### config.mk
export PLATFORM = ihp-sg13g2
export DESIGN_NAME = cdb_arbiter
export DESIGN_NICKNAME = d
export VERILOG_FILES = /design/src/rtl/cdb_arbiter.sv
export SDC_FILE = /design/constraint.sdc
export NUM_CORES = 1
export LEC_CHECK = 0
export BUFFER_PORTS_ARGS = -buffer_cell sg13g2_buf_1
export CORE_ASPECT_RATIO = 1.5
export CORE_MARGIN = 18
export CORE_UTILIZATION = 51
export CTS_CLUSTER_DIAMETER = 40
export DETAILED_ROUTE_END_ITERATION = 6
export GPL_TIMING_DRIVEN = 0
export PLACE_DENSITY = 0.78
export SLEW_MARGIN = 20
export SYNTH_ARGS = -nofsm -noshare
export SYNTH_HDL_FRONTEND = slang
export SYNTH_SLANG_ARGS = --single-unit
### constraint.sdc
create_clock -name clock -period 1.1 [get_ports clock]
set_input_delay 0.22 -clock clock [delete_from_list [all_inputs] [get_ports clock]]
set_output_delay 0.22 -clock clock [all_outputs]
set_load 0.05 [all_outputs]
### src/rtl/cdb_arbiter.sv
// Common data bus arbiter: per-unit result FIFOs feeding a registered round-robin broadcast.
// One cycle from accept to broadcast; each unit is throttled only by its own FIFO occupancy.

module cdb_fifo #(
  parameter int WIDTH = 14,
  parameter int DEPTH = 2
) (
  input  logic             clock,
  input  logic             reset,
  input  logic             clear,
  input  logic             push,
  input  logic             pop,
  input  logic [WIDTH-1:0] wdata,
  output logic [WIDTH-1:0] head,
  output logic             ready,
  output logic [3:0]       count
);
  localparam int PW = $clog2(DEPTH);
  localparam logic [3:0] DEPTH_C = 4'(DEPTH);

  logic [WIDTH-1:0] mem [DEPTH];
  logic [PW-1:0]    rptr;
  logic [PW-1:0]    wptr;
  logic             push_ok;
  logic             pop_ok;

  assign ready   = (count < DEPTH_C);
  assign push_ok = push && ready;
  assign pop_ok  = pop && (count != 4'd0);
  assign head    = mem[rptr];

  always_ff @(posedge clock or negedge reset) begin
    if (!reset) begin
      rptr  <= '0;
      wptr  <= '0;
      count <= 4'd0;
    end else if (clear) begin
      rptr  <= '0;
      wptr  <= '0;
      count <= 4'd0;
    end else begin
      if (push_ok) wptr <= wptr + 1'b1;
      if (pop_ok)  rptr <= rptr + 1'b1;
      case ({push_ok, pop_ok})
        2'b10:   count <= count + 4'd1;
        2'b01:   count <= count - 4'd1;
        default: count <= count;
      endcase
    end
  end

  // Storage needs no reset: an entry is only read after it has been written.
  always_ff @(posedge clock) begin
    if (push_ok && !clear) mem[wptr] <= wdata;
  end
endmodule

module cdb_arbiter #(
  parameter int DEPTH  = 2,
  parameter int DATA_W = 10
) (
  input  logic              clock,
  input  logic              reset,
  input  logic              flush,
  input  logic              u0_valid,
  output logic              u0_ready,
  input  logic [1:0]        u0_dest,
  input  logic [1:0]        u0_rs_pos,
  input  logic [DATA_W-1:0] u0_data,
  input  logic              u1_valid,
  output logic              u1_ready,
  input  logic [1:0]        u1_dest,
  input  logic [1:0]        u1_rs_pos,
  input  logic [DATA_W-1:0] u1_data,
  output logic [15:0]       cdb,
  output logic              cdb_valid,
  output logic [3:0]        u0_count,
  output logic [3:0]        u1_count
);
  localparam int EW = DATA_W + 4;

  logic [EW-1:0] head0;
  logic [EW-1:0] head1;
  logic [EW-1:0] sel;
  logic          last_grant;
  logic          any;
  logic          grant_unit;
  logic          pop0;
  logic          pop1;
  logic [2:0]    wr_onehot;
  logic [15:0]   word;

  cdb_fifo #(.WIDTH(EW), .DEPTH(DEPTH)) u0_fifo (
    .clock(clock), .reset(reset), .clear(flush),
    .push(u0_valid), .pop(pop0),
    .wdata({u0_dest, u0_rs_pos, u0_data}),
    .head(head0), .ready(u0_ready), .count(u0_count)
  );

  cdb_fifo #(.WIDTH(EW), .DEPTH(DEPTH)) u1_fifo (
    .clock(clock), .reset(reset), .clear(flush),
    .push(u1_valid), .pop(pop1),
    .wdata({u1_dest, u1_rs_pos, u1_data}),
    .head(head1), .ready(u1_ready), .count(u1_count)
  );

  // Unit 1 wins when it is alone, or when both wait and unit 0 went last.
  always_comb begin
    any        = (u0_count != 4'd0) || (u1_count != 4'd0);
    grant_unit = (u1_count != 4'd0) && ((u0_count == 4'd0) || !last_grant);
    pop0       = any && !grant_unit;
    pop1       = any && grant_unit;
    sel        = grant_unit ? head1 : head0;
  end

  always_comb begin
    case (sel[EW-1:EW-2])
      2'd0:    wr_onehot = 3'b100;
      2'd1:    wr_onehot = 3'b010;
      2'd2:    wr_onehot = 3'b001;
      default: wr_onehot = 3'b000;
    endcase
    word = {wr_onehot, sel[EW-3:EW-4], grant_unit, sel[DATA_W-1:0]};
  end

  always_ff @(posedge clock or negedge reset) begin
    if (!reset) begin
      cdb        <= 16'h0000;
      cdb_valid  <= 1'b0;
      last_grant <= 1'b1;
    end else if (flush) begin
      cdb       <= 16'h0000;
      cdb_valid <= 1'b0;
    end else if (any) begin
      cdb        <= word;
      cdb_valid  <= 1'b1;
      last_grant <= grant_unit;
    end else begin
      cdb       <= 16'h0000;
      cdb_valid <= 1'b0;
    end
  end
endmodule

Word-level counts from Yosys, hierarchy flattened
Memories as Yosys holds them, arrays and structs flattened.
Index checks and enable logic that the tools add are counted.
{"block": "totals", "out_inout_bits": 27, "n_memories": 2, "mem_bits_rw": 56, "mem_bits_ro": 0, "reg_bits": 30, "latch_bits": 0, "input_bits": 33}
{"name": "u0_fifo.mem", "words": 2, "width": 14, "rd": 1, "rd_clocked_by_memory_dff": 0, "wr": 1, "line_no": "21", "rtl": "logic [WIDTH-1:0] mem [DEPTH];"}
{"name": "u1_fifo.mem", "words": 2, "width": 14, "rd": 1, "rd_clocked_by_memory_dff": 0, "wr": 1, "line_no": "21"}
{"block": "classes", "add_sub_neg": 8, "eq_ne": 6, "div": 0, "multipliers": 0, "reduce_logical": 25, "shift": 0, "order_cmp": 2, "mux": 22, "bitwise_logic": 1}
{"cell": "$mux W16", "n": 2}
{"cell": "$pmux W4 S2", "n": 2}
{"cell": "$mux W1", "n": 14}
{"cell": "$mux W14", "n": 1}
{"cell": "$logic_and A1 B1 Y1", "n": 9}
{"cell": "$pmux W3 S3", "n": 1}
{"cell": "$add A4 B1 Y4 const B", "n": 2}
{"cell": "$lt A4 B2 Y1 const B", "n": 2}
{"cell": "$mux W4", "n": 2}
{"cell": "$reduce_bool A2 Y1", "n": 4}
{"cell": "$reduce_bool A4 Y1", "n": 2}
{"cell": "$sub A4 B1 Y4 const B", "n": 2}
{"cell": "$eq A2 B1 Y1 const B", "n": 3}
{"cell": "$eq A2 B2 Y1 const B", "n": 3}
{"cell": "$reduce_bool A3 Y1", "n": 2}
{"cell": "$add A1 B1 Y1 const B", "n": 4}
{"cell": "$logic_not A4 Y1", "n": 1}
{"cell": "$logic_not A1 Y1", "n": 3}
{"cell": "$logic_not A2 Y1", "n": 1}
{"cell": "$logic_or A1 B1 Y1", "n": 2}
{"cell": "$reduce_and A2 Y1", "n": 1}
{"cell": "$not A1 Y1", "n": 1}

Longest topological paths before layout
Gate-level depths: netlist of run 1.
{"block": "depth", "ltp_word": 9, "ltp_mapped": 6, "depth_no_buf": 4}

By module
From an unflattened synthesis of run 1, not the netlist that was laid out.
{"block": "hier_totals", "cells_unflattened": 295, "area_unflattened_um2": 7044.8}
{"module": "cdb_fifo (u0_fifo)", "seq_area_each_um2": 1665.6, "area_per_inst_um2": 2814.1, "cells_per_inst": 113, "n_inst": 1}
{"module": "cdb_fifo (u1_fifo)", "seq_area_each_um2": 1665.6, "area_per_inst_um2": 2810.5, "cells_per_inst": 113, "n_inst": 1}
{"module": "cdb_arbiter", "seq_area_each_um2": 881.8, "area_per_inst_um2": 1420.2, "cells_per_inst": 69, "n_inst": 1}

Worst setup path before layout of run 1
No wires, ideal clock.
{"block": "synth_timing", "path_type": "reg-to-reg", "startpoint": "reg u0_fifo.count[1]", "endpoint": "mem u0_fifo.mem[0][12]", "arrival_time_ns": 1.406, "slack_ns": -0.428, "period_less_slack_ns": 1.528, "stages_incl_launch_ff": 6, "cell_sequence": "dfrbpq_1 -> nor3_2 -> nand2_1 -> nor3_2 -> buf_2 -> mux2_1"}
{"block": "synth_via", "elab_chain_len": 5}
{"item": "from (decl)", "line_no": "16", "rtl": "output logic [3:0] count"}
{"item": "from (signal assigned)", "line_no": "45", "rtl": "2'b10: count <= count + 4'd1;"}
{"item": "from (signal assigned)", "line_no": "46", "rtl": "2'b01: count <= count - 4'd1;"}
{"item": "from (signal assigned)", "line_no": "47", "rtl": "default: count <= count;"}
{"item": "$lt A4 B2 Y1", "line_no": "27", "rtl": "assign ready = (count < DEPTH_C);"}
{"item": "via u0_ready", "line_no": "66", "rtl": "output logic u0_ready,"}
{"item": "$logic_and A1 B1 Y1", "line_no": "28", "rtl": "assign push_ok = push && ready;"}
{"item": "$logic_and A1 B1 Y1", "line_no": "54", "rtl": "if (push_ok && !clear) mem[wptr] <= wdata;"}
{"item": "$mux W1", "line_no": "54"}
{"item": "$mux W1 (not written as such)", "line_no": "54"}
{"item": "to (decl)", "line_no": "21"}
The timed path passes the listed nets, and every way through them passes these cells.

Worst setup path in the final report of run 1
{"block": "layout_timing", "startpoint": "reg u1_fifo.count[3]", "endpoint": "reg cdb[14]"}
{"block": "layout_via", "elab_chain_len": 7, "word_cells_on_any_way": 10, "classes_between": "eq/ne (2); mux (4); reduce/logical (4)"}
{"item": "from (decl)", "line_no": "16"}
{"item": "from (signal assigned)", "line_no": "45"}
{"item": "from (signal assigned)", "line_no": "46"}
{"item": "from (signal assigned)", "line_no": "47"}
{"item": "$reduce_bool A4 Y1 *", "line_no": "109, 110"}
{"item": "$logic_and A1 B1 Y1", "line_no": "110", "rtl": "grant_unit = (u1_count != 4'd0) && ((u0_count == 4'd0) || !last_grant);"}
{"item": "$mux W14", "line_no": "113", "rtl": "sel = grant_unit ? head1 : head0;"}
{"item": "$eq A2 B2 Y1 (tied with other cells)", "line_no": "117", "rtl": "case (sel[EW-1:EW-2])"}
{"item": "$pmux W3 S3", "line_no": "117"}
{"item": "$mux W16 *", "line_no": "134", "rtl": "end else if (any) begin"}
{"item": "$mux W16 *", "line_no": "131", "rtl": "end else if (flush) begin"}
{"item": "to (signal assigned)", "line_no": "135", "rtl": "cdb <= word;"}
{"item": "to (decl)", "line_no": "75", "rtl": "output logic [15:0] cdb,"}
Mark *: on every way between the ends. The rest lies on a longest branch, timed or not.
A chain may end at the register's enable or synchronous reset.

==> results of run 1 <==
-- power by group --
part,switching [W],internal (W)
logic,0.00127,0.00134
registers,0.000325,0.00554
clock network,0.000981,0.00220
total,0.00258,0.00908
-- cell families after synthesis --
logic type      count (synthesis)  share of synthesized area [%]
compound gates                 35                           5.81
xor+xnor                        4                          0.827
buf+inv                        26                           3.20
flops                          86                           60.0
mux                            75                           19.5
other cells                     1                          0.103
simple gates                   80                           10.6
-- layout make-up --
cell class                      count  area share [%]
Clock inverter                     10           0.555
Timing Repair Buffer              130            14.4
Multi-Input combinational cell    194            27.0
Tie cell                           56            4.15
Clock buffer                       17            7.65
Sequential cell                    86            43.1
Inverter                            7           0.407
Buffer                             18            2.72
-- per-layer routing --
layer / GRT usage [%] / part of all wire, % / vias to the layer above
Metal4: 0.635 / 6.5 / 0
Metal2: 24.2 / 57 / 1357
Metal1: - / - / 1539
Metal5: 0 / 0 / -
Metal3: 10.7 / 37 / 107
-- stage by stage --
stage               util [%]  setup TNS, ns  instance area [µm²]
CTS                     71.5         -0.178                 9550
global route            73.4          -3.35                 9800
detailed placement      60.7         -20.45                 8100
finish                  73.4         -0.601                 9800
global placement        59.5          -5.21                 7940
floorplan                  -         -14.12                 7520
-- worst reg2reg max path: cells and delay by family, from the launching register on --
kind                   cells  stage delay, ns
AND/OR/NAND/NOR            2            0.37
AO/OA/AOI/OAI              2            0.31
flip-flops                 1            0.21
buffers and inverters      2            0.19
-- worst max path at each step --
stage	start	endpoint	slack, ns	cells past startpoint
floorplan	u1_fifo.count[2]	u1_fifo.mem[0][10]	-0.35	5
global placement	u0_fifo.count[1]	cdb[7]	-0.15	5
detailed placement	flush	u0_fifo.mem[1][10]	-0.46	8
CTS	u1_fifo.count[3]	cdb[4]	-0.05	6
global route	u1_fifo.count[3]	u0_fifo.count[1]	-0.11	6
finish	u1_fifo.count[3]	cdb[14]	-0.08	6
-- repair_timing --
action | CTS | global route
setup buffers | 40 | 17
pin swaps | 29 | 17
cloned | 0 | 0
gates resized for setup | 54 | 28
setup endpoints to repair | 72 | 77
-- registers in the layout, indices dropped and copies added, names as in the netlist --
signal and flops:
u0_fifo.mem 28, u1_fifo.count 4, u1_fifo.wptr 1, u0_fifo.rptr 1, cdb_valid 1, u0_fifo.count 4, u0_fifo.wptr 1, u1_fifo.mem 28
last_grant 1, cdb 16, u1_fifo.rptr 1
-- cell usage in the layout (no fill, tap or decap), drive strengths merged --
cell type / synthesis / routed
inv: 7 / 17
nand3: 2 / 2
and3: 3 / 3
xor2: 1 / 1
nand2b: 2 / 2
and2: 1 / 1
a22oi: 1 / 1
nand4: 1 / 1
tiehi: 1 / 56
nor3: 17 / 17
o21ai: 7 / 7
or2: 1 / 1
a21o: 2 / 2
nand2: 6 / 6
nor2b: 14 / 14
xnor2: 3 / 3
a21oi: 10 / 10
or4: 2 / 2
mux2: 75 / 75
buf: 19 / 165
nor2: 27 / 27
a221oi: 15 / 15
dfrbpq: 86 / 86
nor4: 4 / 4
==> metrics.yaml, run 1 <==
total_power_w: 0.0117
p_leak_nw: 313
wl_metal4_um: 936
start_kind: "flop"
ant_nets: 0
synth_seq_cells: 86
place_ws_ns: -0.464
core_region_area_um2: 13400
drt-pass1-iter-count: 4
regArea_um2: 4230
routed_wl_um: 14300
hold_class: "input port to flop"
worst_r2r_startpoint: "u1_fifo.count[3]"
worst_setup_path_end_kind: "flop"
grt_overflow_total: 0
synthesis.area_um2: 7020
worst_pin_slew_ns: 0.267
port_buffers: 58
drive_above_1_share_pct: 18.7
min_path_cells: 2
synth_top_area_share_pct: 60.0
holdWs_ns: 0.129
worstPathCellList: "or4_2, buf_8, buf_1, a221oi_1, o21ai_1, nor2b_1"
cts_sinks: 86
required_ns: 1.26
routed_via_density: 5.80
nNetsFinal: 543
min_to: "u1_fifo.mem[1][1]"
grt_pass1_wl_um: 21200
drc_errors: 0
fin_crit_sh_pct: 108
drt_iter0_markers: 215
crit_slowest_cell: "or4_2"
cts_buffers: 17
cp.arrival_ns: 1.35
grtUsageTotal_pct: 8.36
tap_cells: 0
routed-wl-metal3_um: 5280
synth_area_leaders: "dfrbpq_1, mux2_1, a221oi_1, nor2_1, nor2b_1"
dieArea_um2: 23700
syn_inst: 307
crit_fanout: 5
slowest_delay_ns: 0.29
fanout_violations: 1
multiInputGateArea_um2: 2640
critPathKind: "flop to flop"
path_delay_family: "simple AND/OR/NAND/NOR gates"
cts-hold-fix-buffers: 0
fp-row-count: 37
ys_types: 32
clock_skew_ns: 0.00326
wirelength_metal2_um: 8130
wl_per_cell_um: 27.7
dpl.cell_count: 442
synthTopCellsByCount: "dfrbpq_1, mux2_1, nor2_1"
r2r-end: "cdb[14]"
reg2reg_slack_ns: -0.08
timing.fmax_mhz: 845
clock_latency_ns: 0.29
synth.avg_cell_area_um2: 22.9
instances_no_fill: 518
synthFlopType: "dfrbpq_1"
ctsRootBufferMaster: "buf_8"
relSlewSlack_pct: 89.4
seq_area_frac_synth_pct: 60.0
max_cap_viol_count: 0
antenna_found_initial: 0
violations: "max-fanout violations, negative setup slack"
crit_buf_inv: 2
pwr_density_cell_nw_per_um2: 1190
yosysMostFrequentCell: "dfrbpq_1"
start_util_pct: 52.6
final_max_slew_viol_count: 0
rsz0062_at_grt: "true"
hold_start: "u1_data[1]"
place.gp.congestion: 0.483
cts_buffer_depth: 2
cts_tree: "done"
grt_max_degree: 17
finalSetupViolCount: 24
grt_pass1_vias: 3037
diodes: 0
clk_pin_slew_ns: 0.03
die_h_um: 180
cts_htree_levels: 4
dp_hpwl_um: 9910
synth_warnings: 1
num_io_pins: 60
status: "finished with violations"
ir_drop_uv: 17000
die_w_um: 132
vias: 3003
setup_ws_ns: -0.0835
synth_top_area_cell: "dfrbpq_1"
period_minus_slack_ns: 1.18
fillers: 531
syn_to_final_growth_pct: 39.6
hold_violations: 0
reg2reg_depth: 6
(Power assumes the default switching activity.)
==> run 2, diff against run 1 <==
--- a/config.mk
+++ b/config.mk
@@ -9,6 +9,7 @@
 export CORE_ASPECT_RATIO = 1.5
 export CORE_MARGIN = 18
 export CORE_UTILIZATION = 51
+export CTS_BUF_LIST = sg13g2_buf_16
 export CTS_CLUSTER_DIAMETER = 40
 export DETAILED_ROUTE_END_ITERATION = 6
 export GPL_TIMING_DRIVEN = 0
==> run 2 against run 1 <==
Against the previous run:
- the run still ends with max-fanout violations, negative setup slack unresolved
- non-clock buffer count increased by 5
- clock power increased by 2%
- worst hold slack improved by 0.080 ns
- register-to-register slack about the same
- first-iteration DRC count increased by 8.8%
- count of clock-buffer cells in the layout unchanged
- final cell count increased by 0.97%
- global-route usage about the same
- clock skew increased by 0.0017 ns
- via count increased by 0.33%
- power increased by 0.91%
- largest power group unchanged
- sequential power about the same
==> metrics.yaml, run 2 (synthesized netlist as in run 1, its figures left out) <==
crit_slowest_cell: "or4_2"
grt_overflow_total: 0  # unchanged
drt_iter0_markers: 234  # +8.8%
regArea_um2: 4230  # unchanged
cts_buffers: 17  # unchanged
rsz0062_at_grt: "true"
drc_errors: 0  # unchanged
critPathKind: "flop to flop"
clock_latency_ns: 0.21  # -0.08 ns
vias: 3013  # +0.33%
ant_nets: 0  # unchanged
port_buffers: 58  # unchanged
grtUsageTotal_pct: 8.31  # -0.048 points
reg.largest.list: "u0_fifo.mem: 28 flops, u1_fifo.mem: 28 flops, cdb: 16 flops"
worst_pin_slew_ns: 0.267  # +0.000167 ns
cts_sinks: 86  # unchanged
period_minus_slack_ns: 1.19  # +0.00275 ns
grt_pass1_vias: 3005  # -1.1%
pwr_density_cell_nw_per_um2: 1200  # +0.55%
fin_setup_tns_ns: -0.672  # -0.0712 ns
hold_violations: 0  # unchanged
fp-row-count: 37  # unchanged
tap_cells: 0  # unchanged
crit_fanout: 4  # -1
fanout_violations: 1  # unchanged
required_ns: 1.19  # -0.07 ns
antenna_found_initial: 0  # unchanged
hold_class: "input port to flop"
crit_buf_inv: 2  # unchanged
ir_drop_uv: 7610  # -55%
status: "finished with violations"
routed_wl_um: 14700  # +2.6%
core_region_area_um2: 13400  # unchanged
grt_max_degree: 17  # unchanged
fin_crit_sh_pct: 108  # +0.25 points
p_leak_nw: 314  # +0.23%
drt-pass1-iter-count: 4  # unchanged
cp.arrival_ns: 1.28  # -0.07 ns
timing.fmax_mhz: 843  # -0.23%
layout_common_cells: "buf_1, dfrbpq_1, mux2_1"
place_ws_ns: -0.464  # unchanged
holdWs_ns: 0.209  # +0.0797 ns
start_kind: "flop"
start_util_pct: 52.6  # unchanged
dieArea_um2: 23700  # unchanged
grt_pass1_wl_um: 21000  # -0.75%
setup_ws_ns: -0.0863  # -0.00275 ns
place.gp.congestion: 0.483  # unchanged
max_cap_viol_count: 0  # unchanged
dp_hpwl_um: 9910  # unchanged
slowest_delay_ns: 0.28  # about the same
final_common_cell: "buf_1"
violations: "max-fanout violations, negative setup slack"
finalSetupViolCount: 26  # +8.3%
relSlewSlack_pct: 89.4  # about the same
cts_tree: "done"
fillers: 521  # -1.9%
routed_via_density: 5.76  # -0.63%
worstPathCellList: "or4_2, buf_8, buf_4, a221oi_1, a21o_1, a21oi_1"
total_power_w: 0.0118  # +0.91%
wl_per_cell_um: 28.1  # +1.6%
num_io_pins: 60  # unchanged
die_h_um: 180  # unchanged
ctsRootBufferMaster: "buf_16"
die_w_um: 132  # unchanged
cts_htree_levels: 4  # unchanged
clock_skew_ns: 0.00495  # +0.00169 ns
nNetsFinal: 548  # +0.92%
cts_buffer_depth: 2  # unchanged
path_delay_family: "compound AO/OA/AOI/OAI gates"
syn_to_final_growth_pct: 40.1
cts-hold-fix-buffers: 0  # unchanged
worst_setup_path_end_kind: "flop"
diodes: 0  # unchanged
final_max_slew_viol_count: 0  # unchanged
drive_above_1_share_pct: 19.1  # +0.39 points
multiInputGateArea_um2: 2650  # +0.21%
clk_pin_slew_ns: 0.02  # about the same
[run 2: final timing paths]
| check | endpoint | slack, ns | startpoint | cells past startpoint |
|---|---|---|---|---|
| hold reg to reg | u0_fifo.mem[0][7] | 0.32 | u0_fifo.mem[0][7] | 1 |
| setup reg to reg | u0_fifo.count[1] | -0.09 | u1_fifo.count[3] | 6 |
| setup / recovery | u0_fifo.count[1] | -0.09 | u1_fifo.count[3] | 6 |
| hold / removal | u1_fifo.mem[1][1] | 0.21 | u1_data[1] | 2 |
| min in group asynchronous | u0_fifo.rptr | 0.38 | reset | 2 |
| max in group asynchronous | cdb[3] | 0.39 | reset | 3 |
[run 2: report_power, final]
part | switching, W | internal (W) | total (W)
clock | 0.000984 | 0.00225 | 0.00324
sequential | 0.000321 | 0.00555 | 0.00587
combinational | 0.00129 | 0.00136 | 0.00265
total | 0.00260 | 0.00916 | 0.0118
[run 2: cell type report]
type	count	area share, %
tie	56	4.13
inverter	7	0.424
buffer	18	2.80
timing repair buffer	135	14.3
clock inverter	10	0.553
sequential	86	43.0
clock buffer	17	7.84
multi-input combinational	194	26.9
[run 2: metal layers]
| metal | vias to the layer above | wire (µm) | global-route usage (%) | share of wire, % |
|---|---|---|---|---|
| Metal5 | - | 0 | 0 | 0 |
| Metal4 | 0 | 950 | 0.369 | 6.5 |
| Metal3 | 119 | 5320 | 10.8 | 36 |
| Metal2 | 1349 | 8450 | 24.1 | 57 |
| Metal1 | 1545 | - | - | - |
[run 2: repair_timing]
item                       in CTS  in global routing
setup endpoints to repair      72                 70
cloned                          0                  0
setup buffers                  30                 28
gates resized for setup        49                 28
pin swaps                      29                 28
[run 2: stage by stage]
| stage | std cells | utilization [%] | instance area, µm² |
|---|---|---|---|
| floorplan | 362 | - | 7520 |
| global placement | 420 | 59.5 | 7940 |
| detailed placement | 442 | 60.7 | 8100 |
| CTS | 497 | 70.9 | 9480 |
| global route | 523 | 73.6 | 9840 |
| finish | 523 | 73.6 | 9840 |
[run 2: worst register-to-register path: stages (launching register included)]
cell and delay (ns):
dfrbpq_2 0.20, or4_2 0.28, buf_8 0.10, buf_4 0.08, a221oi_1 0.21, a21o_1 0.17
a21oi_1 0.03
==> run 3, diff against run 2 <==
--- a/config.mk
+++ b/config.mk
@@ -7,7 +7,7 @@
 export LEC_CHECK = 0
 export BUFFER_PORTS_ARGS = -buffer_cell sg13g2_buf_1
 export CORE_ASPECT_RATIO = 1.5
-export CORE_MARGIN = 18
+export CORE_MARGIN = 24
 export CORE_UTILIZATION = 51
 export CTS_BUF_LIST = sg13g2_buf_16
 export CTS_CLUSTER_DIAMETER = 40
==> run 3 against run 2 <==
Against the previous run:
- the run still ends with max-fanout violations, negative setup slack unresolved
- worst hold slack worse by 0.0040 ns
- sequential power barely moved
- routed wire length increased by 6.0%
- maximum frequency decreased by 3.8%
- die area grew 16%
- register-to-register slack worse by 0.05 ns
- critical path type unchanged
- highest routed layer is now Metal5
==> metrics.yaml, run 3 (synthesized netlist as in run 1, its figures left out) <==
status: "finished with violations"
violations: "max-fanout violations, negative setup slack"
fanout_violations: 1  # unchanged
clock_skew_ns: 0.00782  # +0.00286 ns
p_leak_nw: 316  # +0.81%
worstPathCellList: "or4_2, buf_8, o21ai_1, buf_2, buf_1, buf_8, nor2_2, nor3_2"
cp.arrival_ns: 1.30  # +0.02 ns
required_ns: 1.17  # -0.02 ns
antenna_found_initial: 0  # unchanged
fin_crit_sh_pct: 112  # +4.2 points
nNetsFinal: 543  # -0.91%
crit_end: "cdb[0]"
reg.largest.list: "u0_fifo.mem: 28 flops, u1_fifo.mem: 28 flops, cdb: 16 flops"
cts_buffer_depth: 2  # unchanged
final_common_cell: "buf_1"
switching_share_pct: 22.8  # +0.68 points
grt_max_degree: 17  # unchanged
routed_via_density: 6.01  # +4.4%
critPathKind: "flop to flop"
worst_r2r_startpoint: "u1_fifo.count[1]"
vias: 3115  # +3.4%
finalInstanceArea_um2: 9820  # -0.18%
layout_common_cells: "buf_1, dfrbpq_1, mux2_1"
worst_setup_path_end_kind: "flop"
worst_pin_slew_ns: 0.277  # +0.0103 ns
drive_above_1_share_pct: 22.4  # +3.3 points
clkPwrFrac_pct: 27.6  # about the same
tap_cells: 0  # unchanged
power.internal_w: 0.00916  # about the same
hold_class: "input port to flop"
global_route.usage.metal3_pct: 9.86  # -0.93 points
ant_nets: 0  # unchanged
regArea_um2: 4230  # unchanged
place.gp.congestion: 0.503  # +4.1%
routed_wl_um: 15600  # +6.0%
period_minus_slack_ns: 1.23  # +0.0467 ns
port_buffers: 58  # unchanged
max_cap_viol_count: 0  # unchanged
grt_pass1_vias: 3055  # +1.7%
start_util_pct: 52.6  # unchanged
r2r-end: "cdb[0]"
cts_htree_levels: 4  # unchanged
reg2reg_depth: 8  # +2
diodes: 0  # unchanged
place_ws_ns: -0.473  # -0.00907 ns
pwr-share-seq_pct: 49.5  # -0.4 points
grtUsageTotal_pct: 7.61  # -0.70 points
final_util_pct: 73.5  # -0.14 points
final_max_slew_viol_count: 0  # unchanged
num_io_pins: 60  # unchanged
pwr-share-comb_pct: 22.9  # +0.3 points
ctsRootBufferMaster: "buf_16"
core_region_area_um2: 13400  # unchanged
fillers: 503  # -3.5%
cp-startpoint: "u1_fifo.count[1]"
crit_slowest_cell: "or4_2"
rsz0062_at_grt: "true"
multiInputGateArea_um2: 2720  # +2.6%
timing.fmax_mhz: 811  # -3.8%
drt_iter0_markers: 293  # +25%
clock_latency_ns: 0.22  # about the same
grt_pass1_wl_um: 22200  # +5.6%
place_area_um2: 8100  # unchanged
p_sw_w: 0.00270  # +4.0%
cpMostUsedCell: "buf_8"
fp-row-count: 37  # unchanged
dp_hpwl_um: 10100  # +2.4%
slowest_delay_ns: 0.28  # about the same
crit_buf_inv: 4  # +2
pwr_density_cell_nw_per_um2: 1210  # +1.0%
cts_sinks: 86  # unchanged
die_h_um: 192  # +6.7%
crit_fanout: 4  # unchanged
path_delay_family: "simple AND/OR/NAND/NOR gates"
cts_tree: "done"
top_usage_layer: "Metal2"
drc_errors: 0  # unchanged
setup_ws_ns: -0.133  # -0.0467 ns
metal2_usage_pct: 21.4  # -2.6 points
cts-hold-fix-buffers: 0  # unchanged
die_w_um: 144  # +9.1%
ir_drop_uv: 15900  # +110%
cp.depth: 8  # +2
clk_pin_slew_ns: 0.03  # about the same
hold_violations: 0  # unchanged
reg2reg_slack_ns: -0.13  # -0.05 ns
finalSetupViolCount: 46  # +77%
dieArea_um2: 27600  # +16%
start_kind: "flop"
cts_buffers: 17  # unchanged
grt_overflow_total: 0  # unchanged
relSlewSlack_pct: 88.9  # -0.41 points
globalRoutemetal4Util_pct: 0.400  # +0.031 points
syn_to_final_growth_pct: 39.8
drt-pass1-iter-count: 7  # +3
wl_per_cell_um: 30.1  # +7.1%
[run 3: changes by cell type in the layout (fill, tap and decap cells not counted), moves of 3 or more]
| cell | delta |
|---|---|
| buf_2 | +8 |
| nor3_2 | +10 |
| buf_1 | -10 |
| nor3_1 | -10 |
| buf_4 | -3 |
[run 3: power by group through the flow]
stage	clock network [W]	logic (W)	registers, W
finish	0.00327	0.00272	0.00587
global route	0.00341	0.00292	0.00594
CTS	0.00327	0.00246	0.00586
detailed placement	0	0.00217	0.00590
floorplan	0	0.00138	0.00604
global placement	0	0.00206	0.00586
[run 3: worst min path at each step]
stage                             from            endpoint  slack, ns  depth (start not counted)
global placement     u0_fifo.mem[0][9]   u0_fifo.mem[0][9]       0.31                          1
CTS                         u0_data[1]   u0_fifo.mem[1][1]       0.19                          2
detailed placement  u0_fifo.mem[1][12]  u0_fifo.mem[1][12]       0.31                          1
global route                u1_data[2]   u1_fifo.mem[1][2]       0.19                          2
floorplan           u0_fifo.mem[0][10]  u0_fifo.mem[0][10]       0.30                          1
finish                      u0_data[3]   u0_fifo.mem[1][3]       0.20                          2
[run 3: area by class of cell]
cell class / count / area share [%]
tie cells: 56 / 4.14
multi-input cells: 194 / 27.7
inverters: 7 / 0.425
repair buffers: 130 / 13.9
clock buffers: 17 / 7.85
plain buffers: 18 / 2.40
clock inverters: 10 / 0.554
flip-flops and latches: 86 / 43.1
[run 3: timing repair]
action | in CTS | in global routing
pin swaps | 22 | 25
setup buffers | 30 | 20
endpoints found under the setup margin | 64 | 71
resized for setup | 53 | 39
[run 3: through the flow]
stage / std cells / total power, W / hold WS, ns / TNS [ns]
finish: 518 / 0.0119 / 0.205 / -2.30
global route: 518 / 0.0123 / 0.188 / -5.34
CTS: 498 / 0.0116 / 0.191 / -0.540
detailed placement: 442 / 0.00806 / 0.309 / -21.28
global placement: 420 / 0.00792 / 0.306 / -5.46
floorplan: 362 / 0.00742 / 0.297 / -14.12
[run 3: layer usage]
layer / wire length [µm] / part of all wire [%] / up-vias
Metal5: 95 / 0.61 / -
Metal4: 1480 / 9.5 / 9
Metal3: 5720 / 37 / 160
Metal2: 8310 / 53 / 1418
Metal1: - / - / 1528
